**src/rtl/axi_uartlite_resp.sv**
```systemverilog
// AXI4-lite UART-lite register front end: TX/RX byte FIFOs, status and control registers.
// Byte streams on tx_*/rx_* connect to the serializer; this block owns only the bus side.
module axi_uartlite_resp #(
   parameter int unsigned DEPTH = 16
) (
   input  logic        clk,
   input  logic        rst,
   input  logic [3:0]  s_axi_awaddr,
   input  logic        s_axi_awvalid,
   output logic        s_axi_awready,
   input  logic [31:0] s_axi_wdata,
   input  logic [3:0]  s_axi_wstrb,
   input  logic        s_axi_wvalid,
   output logic        s_axi_wready,
   output logic [1:0]  s_axi_bresp,
   output logic        s_axi_bvalid,
   input  logic        s_axi_bready,
   input  logic [3:0]  s_axi_araddr,
   input  logic        s_axi_arvalid,
   output logic        s_axi_arready,
   output logic [31:0] s_axi_rdata,
   output logic [1:0]  s_axi_rresp,
   output logic        s_axi_rvalid,
   input  logic        s_axi_rready,
   output logic [7:0]  tx_data,
   output logic        tx_valid,
   input  logic        tx_ready,
   input  logic [7:0]  rx_data,
   input  logic        rx_valid
);
   localparam int unsigned AW = $clog2(DEPTH);
   localparam int unsigned CW = AW + 1;
   localparam logic [1:0] RESP_OKAY   = 2'b00;
   localparam logic [1:0] RESP_SLVERR = 2'b10;
   localparam logic [1:0] A_RX   = 2'd0;
   localparam logic [1:0] A_TX   = 2'd1;
   localparam logic [1:0] A_STAT = 2'd2;
   localparam logic [1:0] A_CTRL = 2'd3;

   logic          aw_held, w_held, overrun;
   logic [1:0]    aw_addr_q;
   logic [7:0]    w_byte_q;
   logic [7:0]    tx_mem [DEPTH];
   logic [7:0]    rx_mem [DEPTH];
   logic [AW-1:0] tx_wr, tx_rd, rx_wr, rx_rd;
   logic [CW-1:0] tx_cnt, rx_cnt;

   logic          aw_hs, w_hs, ar_hs, exec;
   logic [1:0]    wr_addr, rd_addr;
   logic [7:0]    wr_byte, tx_head_nxt;
   logic          tx_full, tx_empty, rx_full, rx_empty;
   logic          tx_push, tx_pop, tx_flush, rx_push, rx_pop, rx_flush;
   logic [AW-1:0] tx_wr_nxt, tx_rd_nxt, rx_wr_nxt, rx_rd_nxt;
   logic [CW-1:0] tx_cnt_nxt, rx_cnt_nxt;
   logic          aw_held_nxt, w_held_nxt, bvalid_nxt, rvalid_nxt, overrun_nxt;
   logic [31:0]   stat, rdata_nxt;
   logic [1:0]    rresp_nxt;
   logic          unused;

   assign unused = ^{s_axi_wstrb, s_axi_wdata[31:8], s_axi_awaddr[1:0], s_axi_araddr[1:0]};

   // Next-state for bus channels and both FIFOs
   always_comb begin
      aw_hs    = s_axi_awvalid & s_axi_awready;
      w_hs     = s_axi_wvalid & s_axi_wready;
      ar_hs    = s_axi_arvalid & s_axi_arready;
      exec     = (aw_held | aw_hs) & (w_held | w_hs);
      wr_addr  = aw_held ? aw_addr_q : s_axi_awaddr[3:2];
      wr_byte  = w_held ? w_byte_q : s_axi_wdata[7:0];
      rd_addr  = s_axi_araddr[3:2];

      tx_full  = (tx_cnt == CW'(DEPTH));
      tx_empty = (tx_cnt == '0);
      rx_full  = (rx_cnt == CW'(DEPTH));
      rx_empty = (rx_cnt == '0);

      tx_push  = exec & (wr_addr == A_TX) & ~tx_full;
      tx_pop   = tx_valid & tx_ready;
      tx_flush = exec & (wr_addr == A_CTRL) & wr_byte[0];
      rx_push  = rx_valid & ~rx_full;
      rx_pop   = ar_hs & (rd_addr == A_RX) & ~rx_empty;
      rx_flush = exec & (wr_addr == A_CTRL) & wr_byte[1];

      tx_wr_nxt  = tx_flush ? '0 : tx_wr + AW'(tx_push);
      tx_rd_nxt  = tx_flush ? '0 : tx_rd + AW'(tx_pop);
      tx_cnt_nxt = tx_flush ? '0 : tx_cnt + CW'(tx_push) - CW'(tx_pop);
      rx_wr_nxt  = rx_flush ? '0 : rx_wr + AW'(rx_push);
      rx_rd_nxt  = rx_flush ? '0 : rx_rd + AW'(rx_pop);
      rx_cnt_nxt = rx_flush ? '0 : rx_cnt + CW'(rx_push) - CW'(rx_pop);

      // Head after this edge is the byte being written when it lands on the new read slot
      tx_head_nxt = (tx_push && (tx_wr == tx_rd_nxt)) ? wr_byte : tx_mem[tx_rd_nxt];

      aw_held_nxt = exec ? 1'b0 : (aw_held | aw_hs);
      w_held_nxt  = exec ? 1'b0 : (w_held | w_hs);
      bvalid_nxt  = exec | (s_axi_bvalid & ~s_axi_bready);
      rvalid_nxt  = ar_hs | (s_axi_rvalid & ~s_axi_rready);
      overrun_nxt = (rx_valid & rx_full) | (overrun & ~(ar_hs & (rd_addr == A_STAT)));

      stat = {26'd0, overrun, 1'b0, tx_full, tx_empty, rx_full, ~rx_empty};

      rdata_nxt = '0;
      rresp_nxt = RESP_OKAY;
      case (rd_addr)
         A_RX:    rdata_nxt = rx_empty ? 32'd0 : {24'd0, rx_mem[rx_rd]};
         A_STAT:  rdata_nxt = stat;
         default: rresp_nxt = RESP_SLVERR;
      endcase
   end

   always_ff @(posedge clk) begin
      if (rst) begin
         aw_held       <= 1'b0;
         w_held        <= 1'b0;
         aw_addr_q     <= '0;
         w_byte_q      <= '0;
         s_axi_awready <= 1'b0;
         s_axi_wready  <= 1'b0;
         s_axi_arready <= 1'b0;
         s_axi_bvalid  <= 1'b0;
         s_axi_bresp   <= RESP_OKAY;
         s_axi_rvalid  <= 1'b0;
         s_axi_rresp   <= RESP_OKAY;
         s_axi_rdata   <= '0;
         tx_valid      <= 1'b0;
         tx_data       <= '0;
         overrun       <= 1'b0;
         tx_wr         <= '0;
         tx_rd         <= '0;
         tx_cnt        <= '0;
         rx_wr         <= '0;
         rx_rd         <= '0;
         rx_cnt        <= '0;
      end else begin
         aw_held       <= aw_held_nxt;
         w_held        <= w_held_nxt;
         if (aw_hs) aw_addr_q <= s_axi_awaddr[3:2];
         if (w_hs)  w_byte_q  <= s_axi_wdata[7:0];
         s_axi_awready <= ~aw_held_nxt & ~bvalid_nxt;
         s_axi_wready  <= ~w_held_nxt & ~bvalid_nxt;
         s_axi_arready <= ~rvalid_nxt;
         s_axi_bvalid  <= bvalid_nxt;
         if (exec)
            s_axi_bresp <= ((wr_addr == A_RX) || (wr_addr == A_STAT)) ? RESP_SLVERR : RESP_OKAY;
         s_axi_rvalid  <= rvalid_nxt;
         if (ar_hs) begin
            s_axi_rdata <= rdata_nxt;
            s_axi_rresp <= rresp_nxt;
         end
         tx_valid      <= (tx_cnt_nxt != '0);
         tx_data       <= tx_head_nxt;
         overrun       <= overrun_nxt;
         tx_wr         <= tx_wr_nxt;
         tx_rd         <= tx_rd_nxt;
         tx_cnt        <= tx_cnt_nxt;
         rx_wr         <= rx_wr_nxt;
         rx_rd         <= rx_rd_nxt;
         rx_cnt        <= rx_cnt_nxt;
      end
   end

   // Storage arrays carry no reset; occupancy is tracked by the counters
   always_ff @(posedge clk) begin
      if (!rst && tx_push && !tx_flush) tx_mem[tx_wr] <= wr_byte;
      if (!rst && rx_push && !rx_flush) rx_mem[rx_wr] <= rx_data;
   end
endmodule
```
**config.mk**
```make
export PLATFORM = asap7
export DESIGN_NAME = axi_uartlite_resp
export DESIGN_NICKNAME = d
export VERILOG_FILES = /design/src/rtl/axi_uartlite_resp.sv
export SDC_FILE = /design/constraint.sdc
export NUM_CORES = 1
export LEC_CHECK = 0
export BUFFER_PORTS_ARGS = -buffer_cell BUFx2_ASAP7_75t_R
export CAP_MARGIN = 40
export CORE_MARGIN = 1.5
export CORE_UTILIZATION = 60
export CORNER = BC
export CTS_CLUSTER_SIZE = 16
export DETAILED_ROUTE_END_ITERATION = 7
export MAX_ROUTING_LAYER = M5
export PLACE_DENSITY_LB_ADDON = 0.3
export SLEW_MARGIN = 15
export SYNTH_ARGS = -nofsm -noshare
export SYNTH_HDL_FRONTEND = slang
export SYNTH_SLANG_ARGS = --single-unit
```
**constraint.sdc**
```tcl
# times in ps, capacitances in fF
create_clock -name clk -period 780 [get_ports clk]
set_input_delay 78 -clock clk [delete_from_list [all_inputs] [get_ports clk]]
set_output_delay 78 -clock clk [all_outputs]
set_load 2 [all_outputs]
```
# Word-level counts from Yosys, hierarchy flattened
# Memory sizes are Yosys's and may differ from the RTL's. A register that Yosys moved wholly into a read port is not among the register bits.
# Cells that the tools add are included.
classes:
  addsub: 8
  eq_ne: 6
  muxes: 15
  n_bitwise: 35
  n_reduce_logical: 16
ops:
  columns: ["op", "n"]
  rows:
  - ["1-bit AND", 20]
  - ["4-bit by 1-bit adder with 4-bit output", 4]
  - ["8-bit 2-to-1 mux", 2]
  - ["8-bit one-hot mux with 2 select lines", 1]
  - ["5-bit by 1-bit adder with 5-bit output", 2]
  - ["5-bit == test, second input constant", 2]
  - ["5-bit zero test", 2]
  - ["1-bit NOT", 10]
  - ["5-bit by 1-bit subtractor with 5-bit output", 2]
  - ["4-bit 2-to-1 mux", 2]
  - ["2-bit == test, second input constant", 3]
  - ["1-bit 2-to-1 mux", 6]
  - ["2-bit 2-to-1 mux", 3]
  - ["2-bit OR reduction", 3]
  - ["5-bit 2-to-1 mux", 1]
  - ["1-bit OR", 5]
  - ["5-bit nonzero test", 1]
  - ["1-bit logical AND", 4]
  - ["2-bit zero test", 2]
  - ["1-bit zero test", 3]
  - ["2-bit by 1-bit == test with 1-bit output, second input constant", 1]
  - ["1-bit logical OR", 1]
word_totals:
  ff_bits: 81
  mem_bits_rw: 256
  wordCells: 102
  n_memories: 2
mem_list:
  columns: ["memory", "depth", "word_bits", "rd", "rd_ports_with_merged_regs", "write_ports", "line", "rtl"]
  rows:
  - ["rx_mem", 16, 8, 1, 1, 1, "44", "logic [7:0] rx_mem [DEPTH];"]
  - ["tx_mem", 16, 8, 1, 1, 1, "43", "logic [7:0] tx_mem [DEPTH];"]

# Longest topological paths before layout
# Gate-level depths: netlist (run 1).
depth:
  ltp_word: 9
  depth_mapped: 12

# Least setup slack after synthesis (run 1)
# No wires, ideal clock.
synth_path:
  kind: "input to register"
  from: "input port tx_ready"
  to: "register tx_data[5] (read register of tx_mem)"
  setup_time_ps: 14.9
  t_arrival_ps: 283.1
  required_time_ps: 765.1
  setup_slack_ps: 481.9
  stages: 9
  path_buffers: 1
  path_cell_list: "INVx1 > OR5x1 > XOR2x2 > OAI21x1 > XNOR2x2 > OR5x1 > BUFx6f > OA21x2 > AOI21x1"
synth_via:
  elab_chain_len: 3
synth_rtl:
  columns: ["element", "line", "rtl"]
  rows:
  - ["start: declaration", "27", "input logic tx_ready,"]
  - ["1-bit AND", "78", "tx_pop = tx_valid & tx_ready;"]
  - ["4-bit by 1-bit adder with 4-bit output", "85", "tx_rd_nxt = tx_flush ? '0 : tx_rd + AW'(tx_pop);"]
  - ["4-bit 2-to-1 mux", "85", null]
  - ["end: declaration", "25", "output logic [7:0] tx_data,"]
# Every way passes these cells.
# A chain may end at the register's enable or synchronous reset.

# Worst setup path in the final report (run 1)
layout_path:
  from: "register w_held"
  to: "memory tx_mem[7][4]"
layout_via:
  elab_chain_len: 8
layout_rtl:
  columns: ["element", "line", "rtl"]
  rows:
  - ["start: declaration", "40", "logic aw_held, w_held, overrun;"]
  - ["start signal: assignment", "136", "w_held <= w_held_nxt;"]
  - ["1-bit OR", "67", "exec = (aw_held | aw_hs) & (w_held | w_hs);"]
  - ["1-bit AND", "67", null]
  - ["1-bit AND, on equally long branches (2 in a row)", "77, 79", null]
  - ["1-bit logical AND / 1-bit zero test (equally long branches)", "164", "if (!rst && tx_push && !tx_flush) tx_mem[tx_wr] <= wr_byte;"]
  - ["1-bit logical AND", "164", null]
  - ["1-bit 2-to-1 mux", "164", null]
  - ["1-bit 2-to-1 mux (implied by the code)", "164", null]
  - ["end: declaration", "43", null]
# Several ways; a longest one is shown, not always the timed one.

==> impl_metrics.json, run 1 <==
{
  "outcome": "finished clean",
  "rsz0062_at_grt": "false",
  "area_delta_synth_final_pct": 2.914,
  "grt_pass1_vias": 13040,
  "hold_depth": 3,
  "synth_compound_area_share_pct": 24.73,
  "finalCriticalPeriod_ps": 360.4,
  "cap_violations": 0,
  "grt_pass1_wl_um": 6560,
  "hp-start": "s_axi_rready",
  "clockRootBuffer": "BUFx4",
  "clock_latency_ps": 73,
  "critPathLaunch": "w_held$_SDFF_PP0_",
  "yosys.area_share.simple_pct": 23.97,
  "wirelength_um": 4227,
  "period_share_pct": 46.20,
  "path_clk_slew_ps": 12,
  "ctsHoldBuffers": 0,
  "yosysWarnings": 1,
  "avgRoutedWirePerCell_um": 2.300,
  "io_pins": 111,
  "final.fill_count": 1802,
  "synthAdderAreaFrac_pct": 0.09231,
  "synth_comb_area_leader": "compound AO/OA/AOI/OAI gates",
  "place_ws_ps": 364.5,
  "cts.sink_count": 319,
  "synth-async-reset-ratio_pct": 0,
  "rows": 70,
  "cts_tree": "done",
  "h-tree-depth": 2,
  "overflow": 0,
  "netlist_instances": 1710,
  "cts_resized": 0,
  "final_cell_area_sq_um": 227.6,
  "hpwl_um": 2670,
  "grt_start_max_net_pins": 61,
  "drcViolationCount": 0,
  "tightest_slew_ps": 154.6,
  "startpoint_type": "flop",
  "hp-class": "input port to flop",
  "cts_made_buffers": 37,
  "place_congestion": 0.6074,
  "finalSetupTns_ps": 0,
  "max-slew-margin-rel_pct": 51.70,
  "setup_ws_ps": 419.7,
  "synthTopCellsByArea": "DFFHQNx1, AO21x1, NOR2x1, NAND2x1, OA21x2",
  "wl_m2_um": 1698,
  "slew_viol_final": 0,
  "final-setup-viol-count": 0,
  "synth_top_flop_cell": "DFFHQNx1",
  "cts_setup_buffers": 0,
  "drtIter0Drc": 362,
  "peakVddDrop_uv": 2364,
  "diodes": 0,
  "crit_fanout": 36,
  "synth.avg_cell_area_sq_um": 0.1293,
  "yosysTopAreaCell": "DFFHQNx1",
  "numPortBuffers": 52,
  "power_density_nw_per_um2": 7194,
  "grt_usage_pct": 13.23,
  "placed_area_sq_um": 218.3,
  "synth-seq-area-share_pct": 42.07,
  "synth.most_common_cell": "DFFHQNx1",
  "fmax_mhz": 2775,
  "wl_m3_um": 1973,
  "crit_type": "flop to flop",
  "ant_nets": 0,
  "dieArea_sq_um": 492.7,
  "r2r_cells": 8,
  "drive_gt1_share_pct": 29.74,
  "cp-end-kind": "flop",
  "fin_skew_ps": 5.255,
  "synth_area_sq_um": 221.1,
  "p_leak_nw": 149.9,
  "vias": 14530,
  "hold_viol": 0,
  "die_w_um": 22.20,
  "coreArea_sq_um": 362.3,
  "ys_top_cells_by_count": "DFFHQNx1, AO21x1, NOR2x1",
  "ys_ff_latch": 319,
  "final_nets": 1736,
  "worstPathArrival_ps": 428,
  "finalPower_w": 0.001637,
  "viasPerCell": 7.905,
  "start_util_pct": 61.03,
  "reg2reg_from": "w_held$_SDFF_PP0_",
  "die_y_um": 22.20,
  "synth_top_cell_area_share_pct": 42.07,
  "clock_path_buffers": 3,
  "cp_data_required_time_ps": 848,
  "yosys.cell_types.count": 38,
  "wl_m4_um": 440,
  "synthXorXnorAreaFrac_pct": 1.681,
  "first_pass_iters": 5
}
layout by cell type (no fill, tap or decap), drive strengths merged, types with 3 or more instances in the layout:
master    n
NOR2    178
TIELO    26
NAND2   175
OR2      24
XNOR2    21
AO32     12
OA211    69
OA222     3
AND4     13
AOI21    13
OR5       4
AO21    206
OR3      46
OR4       6
DFFHQN  319
AND3     43
INV      97
AND2    107
OA21    130
AO221    53
OA22     11
OAI21    15
BUF     119
per-layer routing:
metal | share of wire, % | GRT usage, %
M6 | 0 | -
M3 | 47 | 20.29
M2 | 40 | 25.00
M4 | 10 | 2.112
M7 | 0 | -
M5 | 2.7 | 2.007
critical path, stage by stage (launching register included):
cell and delay, ps:
DFFHQNx1 50, INVx2 30, AO21x1 30, AND3x1 37, NAND2x2 59, AND2x2 37
AND4x1 66, NOR2x1 16, AO21x1 18
area by class of cell:
class                      count  area, sq um  area share (%)
clock buffer                  60        8.384           3.684
multi-input combinational   1137        111.6           49.05
timing repair buffer          59        4.870           2.140
inverter                      94        4.199           1.845
tap                          140        4.082           1.794
tie                           26        1.137          0.4997
sequential                   319        93.04           40.88
clock inverter                 3       0.2479          0.1089
stage by stage:
| step | utilization, % | hold WS [ps] | std cells |
|---|---|---|---|
| finish | 62.81 | 27.33 | 1838 |
| global route | 62.81 | 23.66 | 1838 |
| CTS | 62.63 | 23.78 | 1835 |
| detailed placement | 60.25 | 41.67 | 1772 |
| global placement | 60.21 | 42.04 | 1771 |
| floorplan | - | 39.23 | 1735 |
final timing paths:
check	slack [ps]	endpoint
hold reg to reg	43	s_axi_bresp[1]$_SDFFE_PP0P_
setup / recovery	420	tx_mem[7][4]$_DFFE_PP_
hold / removal	27	s_axi_rvalid$_SDFF_PP0_
setup reg to reg	420	tx_mem[7][4]$_DFFE_PP_
cell families after synthesis:
group | count (synthesis)
flops | 319
xor+xnor | 23
buf+inv | 253
fa+ha+maj | 1
compound gates | 516
simple gates | 597
other cells | 1
power breakdown:
part	internal [W]	switching, W
clock network	0.000261	0.000219
registers	0.000721	0.0000479
logic	0.000206	0.000184
flip-flops by register name, summed over array words and instances, names as in the netlist, 2 cells and up:
register and count:
rx_mem 128, tx_mem 128, rx_rd 4, tx_rd 4
w_byte_q 8, rx_cnt 5, s_axi_rdata 8, tx_data 8
rx_wr 4, tx_wr 4, aw_addr_q 2, tx_cnt 5
Note: power is estimated with default switching activity, not from simulation.
==> run 2, diff against run 1 <==
- clock period: 780 -> 337 ps (I/O delays scaled with it)
==> run 2 against run 1 <==
Combinational power up 140%. Critical endpoint is now tx_data[2]$_SDFF_PP0_. Core utilization up 2.1 points. Die area unchanged. Critical path type unchanged. Routed wire length up 4.8%. Global-route usage up 0.75 points. Largest cell class unchanged.
==> impl_metrics.json, run 2 (synthesis gave the netlist of run 1 again) <==
{
  "slowest_stage": "OR5x1",
  "wirelength_um": 4428,
  "hpwl_um": 2744,
  "p_leak_nw": 156.0,
  "final_common_cell": "DFFHQNx1",
  "cp_data_required_time_ps": 399,
  "die_y_um": 22.20,
  "finalSetupTns_ps": 0,
  "cap_violations": 0,
  "crit_type": "flop to flop",
  "peakVddDrop_uv": 5966,
  "cts.sink_count": 319,
  "path_clk_slew_ps": 12,
  "mostFrequentLayoutCells": "DFFHQNx1, AO21x1, NOR2x1, NAND2x1, BUFx2",
  "io_pins": 111,
  "cts_setup_buffers": 0,
  "worstPathArrival_ps": 371,
  "cpMostUsedCell": "AOI21x1",
  "fmax_mhz": 3245,
  "hp-class": "input port to flop",
  "clockRootBuffer": "BUFx4",
  "ant_nets": 0,
  "clock_latency_ps": 75,
  "overflow": 0,
  "clock_path_buffers": 3,
  "diodes": 0,
  "slew_viol_final": 0,
  "die_w_um": 22.20,
  "grt_pass1_wl_um": 6902,
  "coreArea_sq_um": 362.3,
  "outcome": "finished clean",
  "final-setup-viol-count": 0,
  "first_pass_iters": 4,
  "finalCriticalPeriod_ps": 308.2,
  "crit_path_max_incr_delay_ps": 73,
  "finalPower_w": 0.003985,
  "final.fill_count": 1767,
  "cts_made_buffers": 38,
  "path_cells": "INVx2 -> AOI21x1 -> AO221x1 -> OR3x1 -> OR5x1 -> OA21x2 -> AOI21x1",
  "fin_skew_ps": 6.097,
  "dieArea_sq_um": 492.7,
  "start_util_pct": 61.03,
  "cts_tree": "done",
  "crit_fanout": 14,
  "startpoint_type": "flop",
  "place_congestion": 0.6187,
  "period_share_pct": 91.45,
  "rsz0062_at_grt": "false",
  "drtIter0Drc": 361,
  "grt_usage_pct": 13.98,
  "avgRoutedWirePerCell_um": 2.303,
  "numPortBuffers": 52,
  "reg.largest.list": "rx_mem x128, tx_mem x128",
  "tightest_slew_ps": 186.9,
  "grt_start_max_net_pins": 101,
  "drive_gt1_share_pct": 33.09,
  "cp-end-kind": "flop",
  "final_nets": 1819,
  "drcViolationCount": 0,
  "h-tree-depth": 2,
  "power_density_nw_per_um2": 16930,
  "area_delta_synth_final_pct": 6.402,
  "vias": 14910,
  "hold_viol": 0,
  "grt_pass1_vias": 13640,
  "viasPerCell": 7.752,
  "rows": 70,
  "max-slew-margin-rel_pct": 41.58
}
[run 2: changes by cell type in the layout (fill, tap and decap cells not counted)]
cell,previous run,this run
INVx3,3,2
BUFx3,3,21
BUFx4f,10,8
BUFx10,1,0
BUFx8,32,33
INVx5,1,0
BUFx24,0,4
CKINVDCx6p67,0,1
BUFx2,64,131
BUFx12,1,0
BUFx6f,2,3
BUFx16f,1,0
[run 2: repair_timing]
item	CTS	global route
gates resized for setup	0	0
endpoints found under the hold margin	156	15
hold buffers	55	10
[run 2: layout make-up]
type,instances,area [sq um],share of cell area (%)
Clock buffer,64,9.987,4.245
Clock inverter,2,0.4228,0.1797
Inverter,94,4.199,1.785
Multi-Input combinational cell,1137,111.6,47.44
Sequential cell,319,93.04,39.54
Tap cell,140,4.082,1.735
Tie cell,26,1.137,0.4833
Timing Repair Buffer,141,10.80,4.592
[run 2: where the power goes]
| group | total, W | internal (W) | switching [W] |
|---|---|---|---|
| combinational | 0.000932 | 0.000493 | 0.000439 |
| sequential | 0.00178 | 0.00167 | 0.000108 |
| clock | 0.00128 | 0.000748 | 0.000528 |
| total | 0.00398 | 0.00291 | 0.00108 |
[run 2: worst max-delay path, delay by kind of cell (launching register included)]
| kind | cells | cell delay [ps] |
|---|---|---|
| simple gates | 2 | 120 |
| compound gates | 4 | 94 |
| buf+inv | 1 | 18 |
| flops | 1 | 52 |
[run 2: path summary, 6_finish.rpt]
| check | startpoint | to | slack [ps] | cells after the start |
|---|---|---|---|---|
| hold / removal | rx_data[4] | rx_mem[0][4]$_DFFE_PP_ | 5 | 3 |
| hold reg to reg | s_axi_bresp[1]$_SDFFE_PP0P_ | s_axi_bresp[1]$_SDFFE_PP0P_ | 42 | 1 |
| setup / recovery | aw_held$_SDFF_PP0_ | tx_data[2]$_SDFF_PP0_ | 29 | 7 |
| setup reg to reg | aw_held$_SDFF_PP0_ | tx_data[2]$_SDFF_PP0_ | 29 | 7 |
[run 2: per-stage QoR]
stage               utilization (%)  worst slack [ps]  hold WS, ps  cells  instance area (sq um)
finish                        64.94             28.81        5.226   1923                  235.3
global route                  64.94             23.47     0.001506   1923                  235.3
CTS                           64.74             34.36     0.006703   1913                  234.6
detailed placement            60.76             35.61        41.77   1792                  220.1
global placement              60.76             37.70        41.77   1792                  220.1
floorplan                         -             56.05        37.28   1735                  222.2
[run 2: per-layer routing]
metal  vias to the layer above  global-route usage, %  wire length, um
M1                        5843                      -                -
M2                        8111                  26.18             1733
M3                         841                  21.72             2132
M4                         112                  2.453              458
M5                           0                  1.801              104
M6                           0                      -                0
M7                           -                      -                0
==> run 3, diff against run 2 <==
- CAP_MARGIN: 40 -> 20
- CORE_UTILIZATION: 60 -> 30
- HOLD_SLACK_MARGIN: not set -> 12.0
==> run 3 against run 2 <==
Design area up 0.94%. Critical path type unchanged. Combinational power about the same. Hold slack better by 13 ps. Die area grew 84%. Highest routed layer unchanged. First-iteration DRC count down 31%.
==> impl_metrics.json, run 3 (synthesis gave the netlist of run 1 again) <==
{
  "vias": 14720,
  "drtIter0Drc": 250,
  "hpwl_um": 3055,
  "cts_resized": 0,
  "hp-start": "s_axi_araddr[2]",
  "cts_tree": "done",
  "path_cells": "INVx2 -> AOI21x1 -> AO221x1 -> OA21x2 -> XNOR2x2 -> OR5x1 -> BUFx3 -> OA21x2 -> AOI21x1",
  "h-tree-depth": 1,
  "crit_buf_inv": 2,
  "ctsHoldBuffers": 79,
  "die_y_um": 30.15,
  "mostFrequentLayoutCells": "DFFHQNx1, AO21x1, NOR2x1, NAND2x1, BUFx2",
  "startpoint_type": "flop",
  "outcome": "finished clean",
  "final-setup-viol-count": 0,
  "max-slew-margin-rel_pct": 58.19,
  "start_util_pct": 30.21,
  "r2r-end": "tx_data[5]$_SDFF_PP0_",
  "fmax_mhz": 3305,
  "cts_setup_buffers": 0,
  "rsz0062_at_grt": "false",
  "cp-end-kind": "flop",
  "die_w_um": 30.15,
  "reg.largest.list": "rx_mem x128, tx_mem x128",
  "slowest_stage": "DFFHQNx1",
  "crit_type": "flop to flop",
  "cpLargestDelayFamily": "compound AO/OA/AOI/OAI gates",
  "p_leak_nw": 156.8,
  "drive_gt1_share_pct": 32.60,
  "drcViolationCount": 0,
  "power_density_nw_per_um2": 16040,
  "cts.sink_count": 319,
  "worstPathArrival_ps": 361,
  "grt_pass1_wl_um": 7279,
  "coreArea_sq_um": 731.9,
  "grt_pass1_vias": 13660,
  "hold_depth": 5,
  "r2r_cells": 9,
  "hp-class": "input port to flop",
  "finalCriticalPeriod_ps": 302.6,
  "slew_viol_final": 0,
  "cap_violations": 0,
  "hold_viol": 0,
  "path_clk_slew_ps": 13,
  "cp_data_required_time_ps": 395,
  "wl_m2_um": 2052,
  "avgRoutedWirePerCell_um": 2.360,
  "wirelength_um": 4770,
  "dieArea_sq_um": 909.0,
  "peakVddDrop_uv": 8582,
  "rows": 100,
  "place_congestion": 0.5899,
  "grt_usage_pct": 7.983,
  "holdWs_ps": 17.82,
  "finalSetupTns_ps": 0,
  "period_share_pct": 89.79,
  "cts_made_buffers": 23,
  "crit_path_max_incr_delay_ps": 53,
  "fin_skew_ps": 8.111,
  "tightest_slew_ps": 133.8,
  "grt_start_max_net_pins": 56,
  "wl_m4_um": 228,
  "io_pins": 111,
  "overflow": 0,
  "final_nets": 1832,
  "numPortBuffers": 52,
  "viasPerCell": 7.282,
  "ff2ff_setup_slack_ps": 34,
  "reg2reg_from": "aw_held$_SDFF_PP0_",
  "clock_latency_ps": 71,
  "diodes": 0,
  "ant_nets": 0,
  "final_common_cell": "DFFHQNx1",
  "area_delta_synth_final_pct": 7.398,
  "clockRootBuffer": "BUFx8",
  "clock_path_buffers": 3,
  "crit_fanout": 14,
  "hold_end": "s_axi_rdata[1]$_SDFFE_PP0P_",
  "wl_m3_um": 2353,
  "first_pass_iters": 4
}
run 3: per-layer routing:
layer / GRT usage [%] / share of wire, % / vias up
M7: - / 0 / -
M6: - / 0 / 0
M5: 0.9866 / 2.9 / 0
M4: 1.022 / 4.8 / 109
M3: 12.96 / 49 / 518
M2: 14.65 / 43 / 8245
M1: - / - / 5845
run 3: where the power goes:
part | total, W | internal [W] | switching (W)
clock network | 0.00110 | 0.000590 | 0.000508
logic | 0.000934 | 0.000498 | 0.000437
registers | 0.00178 | 0.00167 | 0.000107
total | 0.00381 | 0.00276 | 0.00105
run 3: metrics by stage:
stage	power (W)	utilization [%]	std cells	instance area, sq um	worst slack [ps]
floorplan	0.002623	-	1735	222.2	56.05
global placement	0.002730	30.68	1916	224.6	37.75
detailed placement	0.002735	30.68	1916	224.6	37.82
CTS	0.003830	32.44	2020	237.4	36.98
global route	0.003915	32.45	2021	237.5	25.53
finish	0.003809	32.45	2021	237.5	34.40
run 3: worst max-delay path by stage:
stage / cells after the start / from / to
floorplan: 10 / rx_cnt[1]$_SDFF_PP0_ / rx_cnt[4]$_SDFF_PP0_
global placement: 9 / aw_held$_SDFF_PP0_ / tx_data[3]$_SDFF_PP0_
detailed placement: 9 / aw_held$_SDFF_PP0_ / tx_data[3]$_SDFF_PP0_
CTS: 9 / aw_held$_SDFF_PP0_ / tx_data[3]$_SDFF_PP0_
global route: 9 / aw_held$_SDFF_PP0_ / tx_data[5]$_SDFF_PP0_
finish: 9 / aw_held$_SDFF_PP0_ / tx_data[5]$_SDFF_PP0_
run 3: area by class of cell:
type / instances / area, sq um
multi-input combinational: 1137 / 111.6
inverter: 94 / 4.199
tap: 251 / 7.319
clock buffer: 25 / 7.086
tie: 26 / 1.137
timing repair buffer: 169 / 13.09
sequential: 319 / 93.04
fill: 3299 / 494.4
run 3: worst register-to-register path, stage delays in order (launching register included):
cell	delay, ps
DFFHQNx1	53
INVx2	17
AOI21x1	16
AO221x1	39
OA21x2	45
XNOR2x2	31
OR5x1	30
BUFx3	24
OA21x2	27
AOI21x1	8
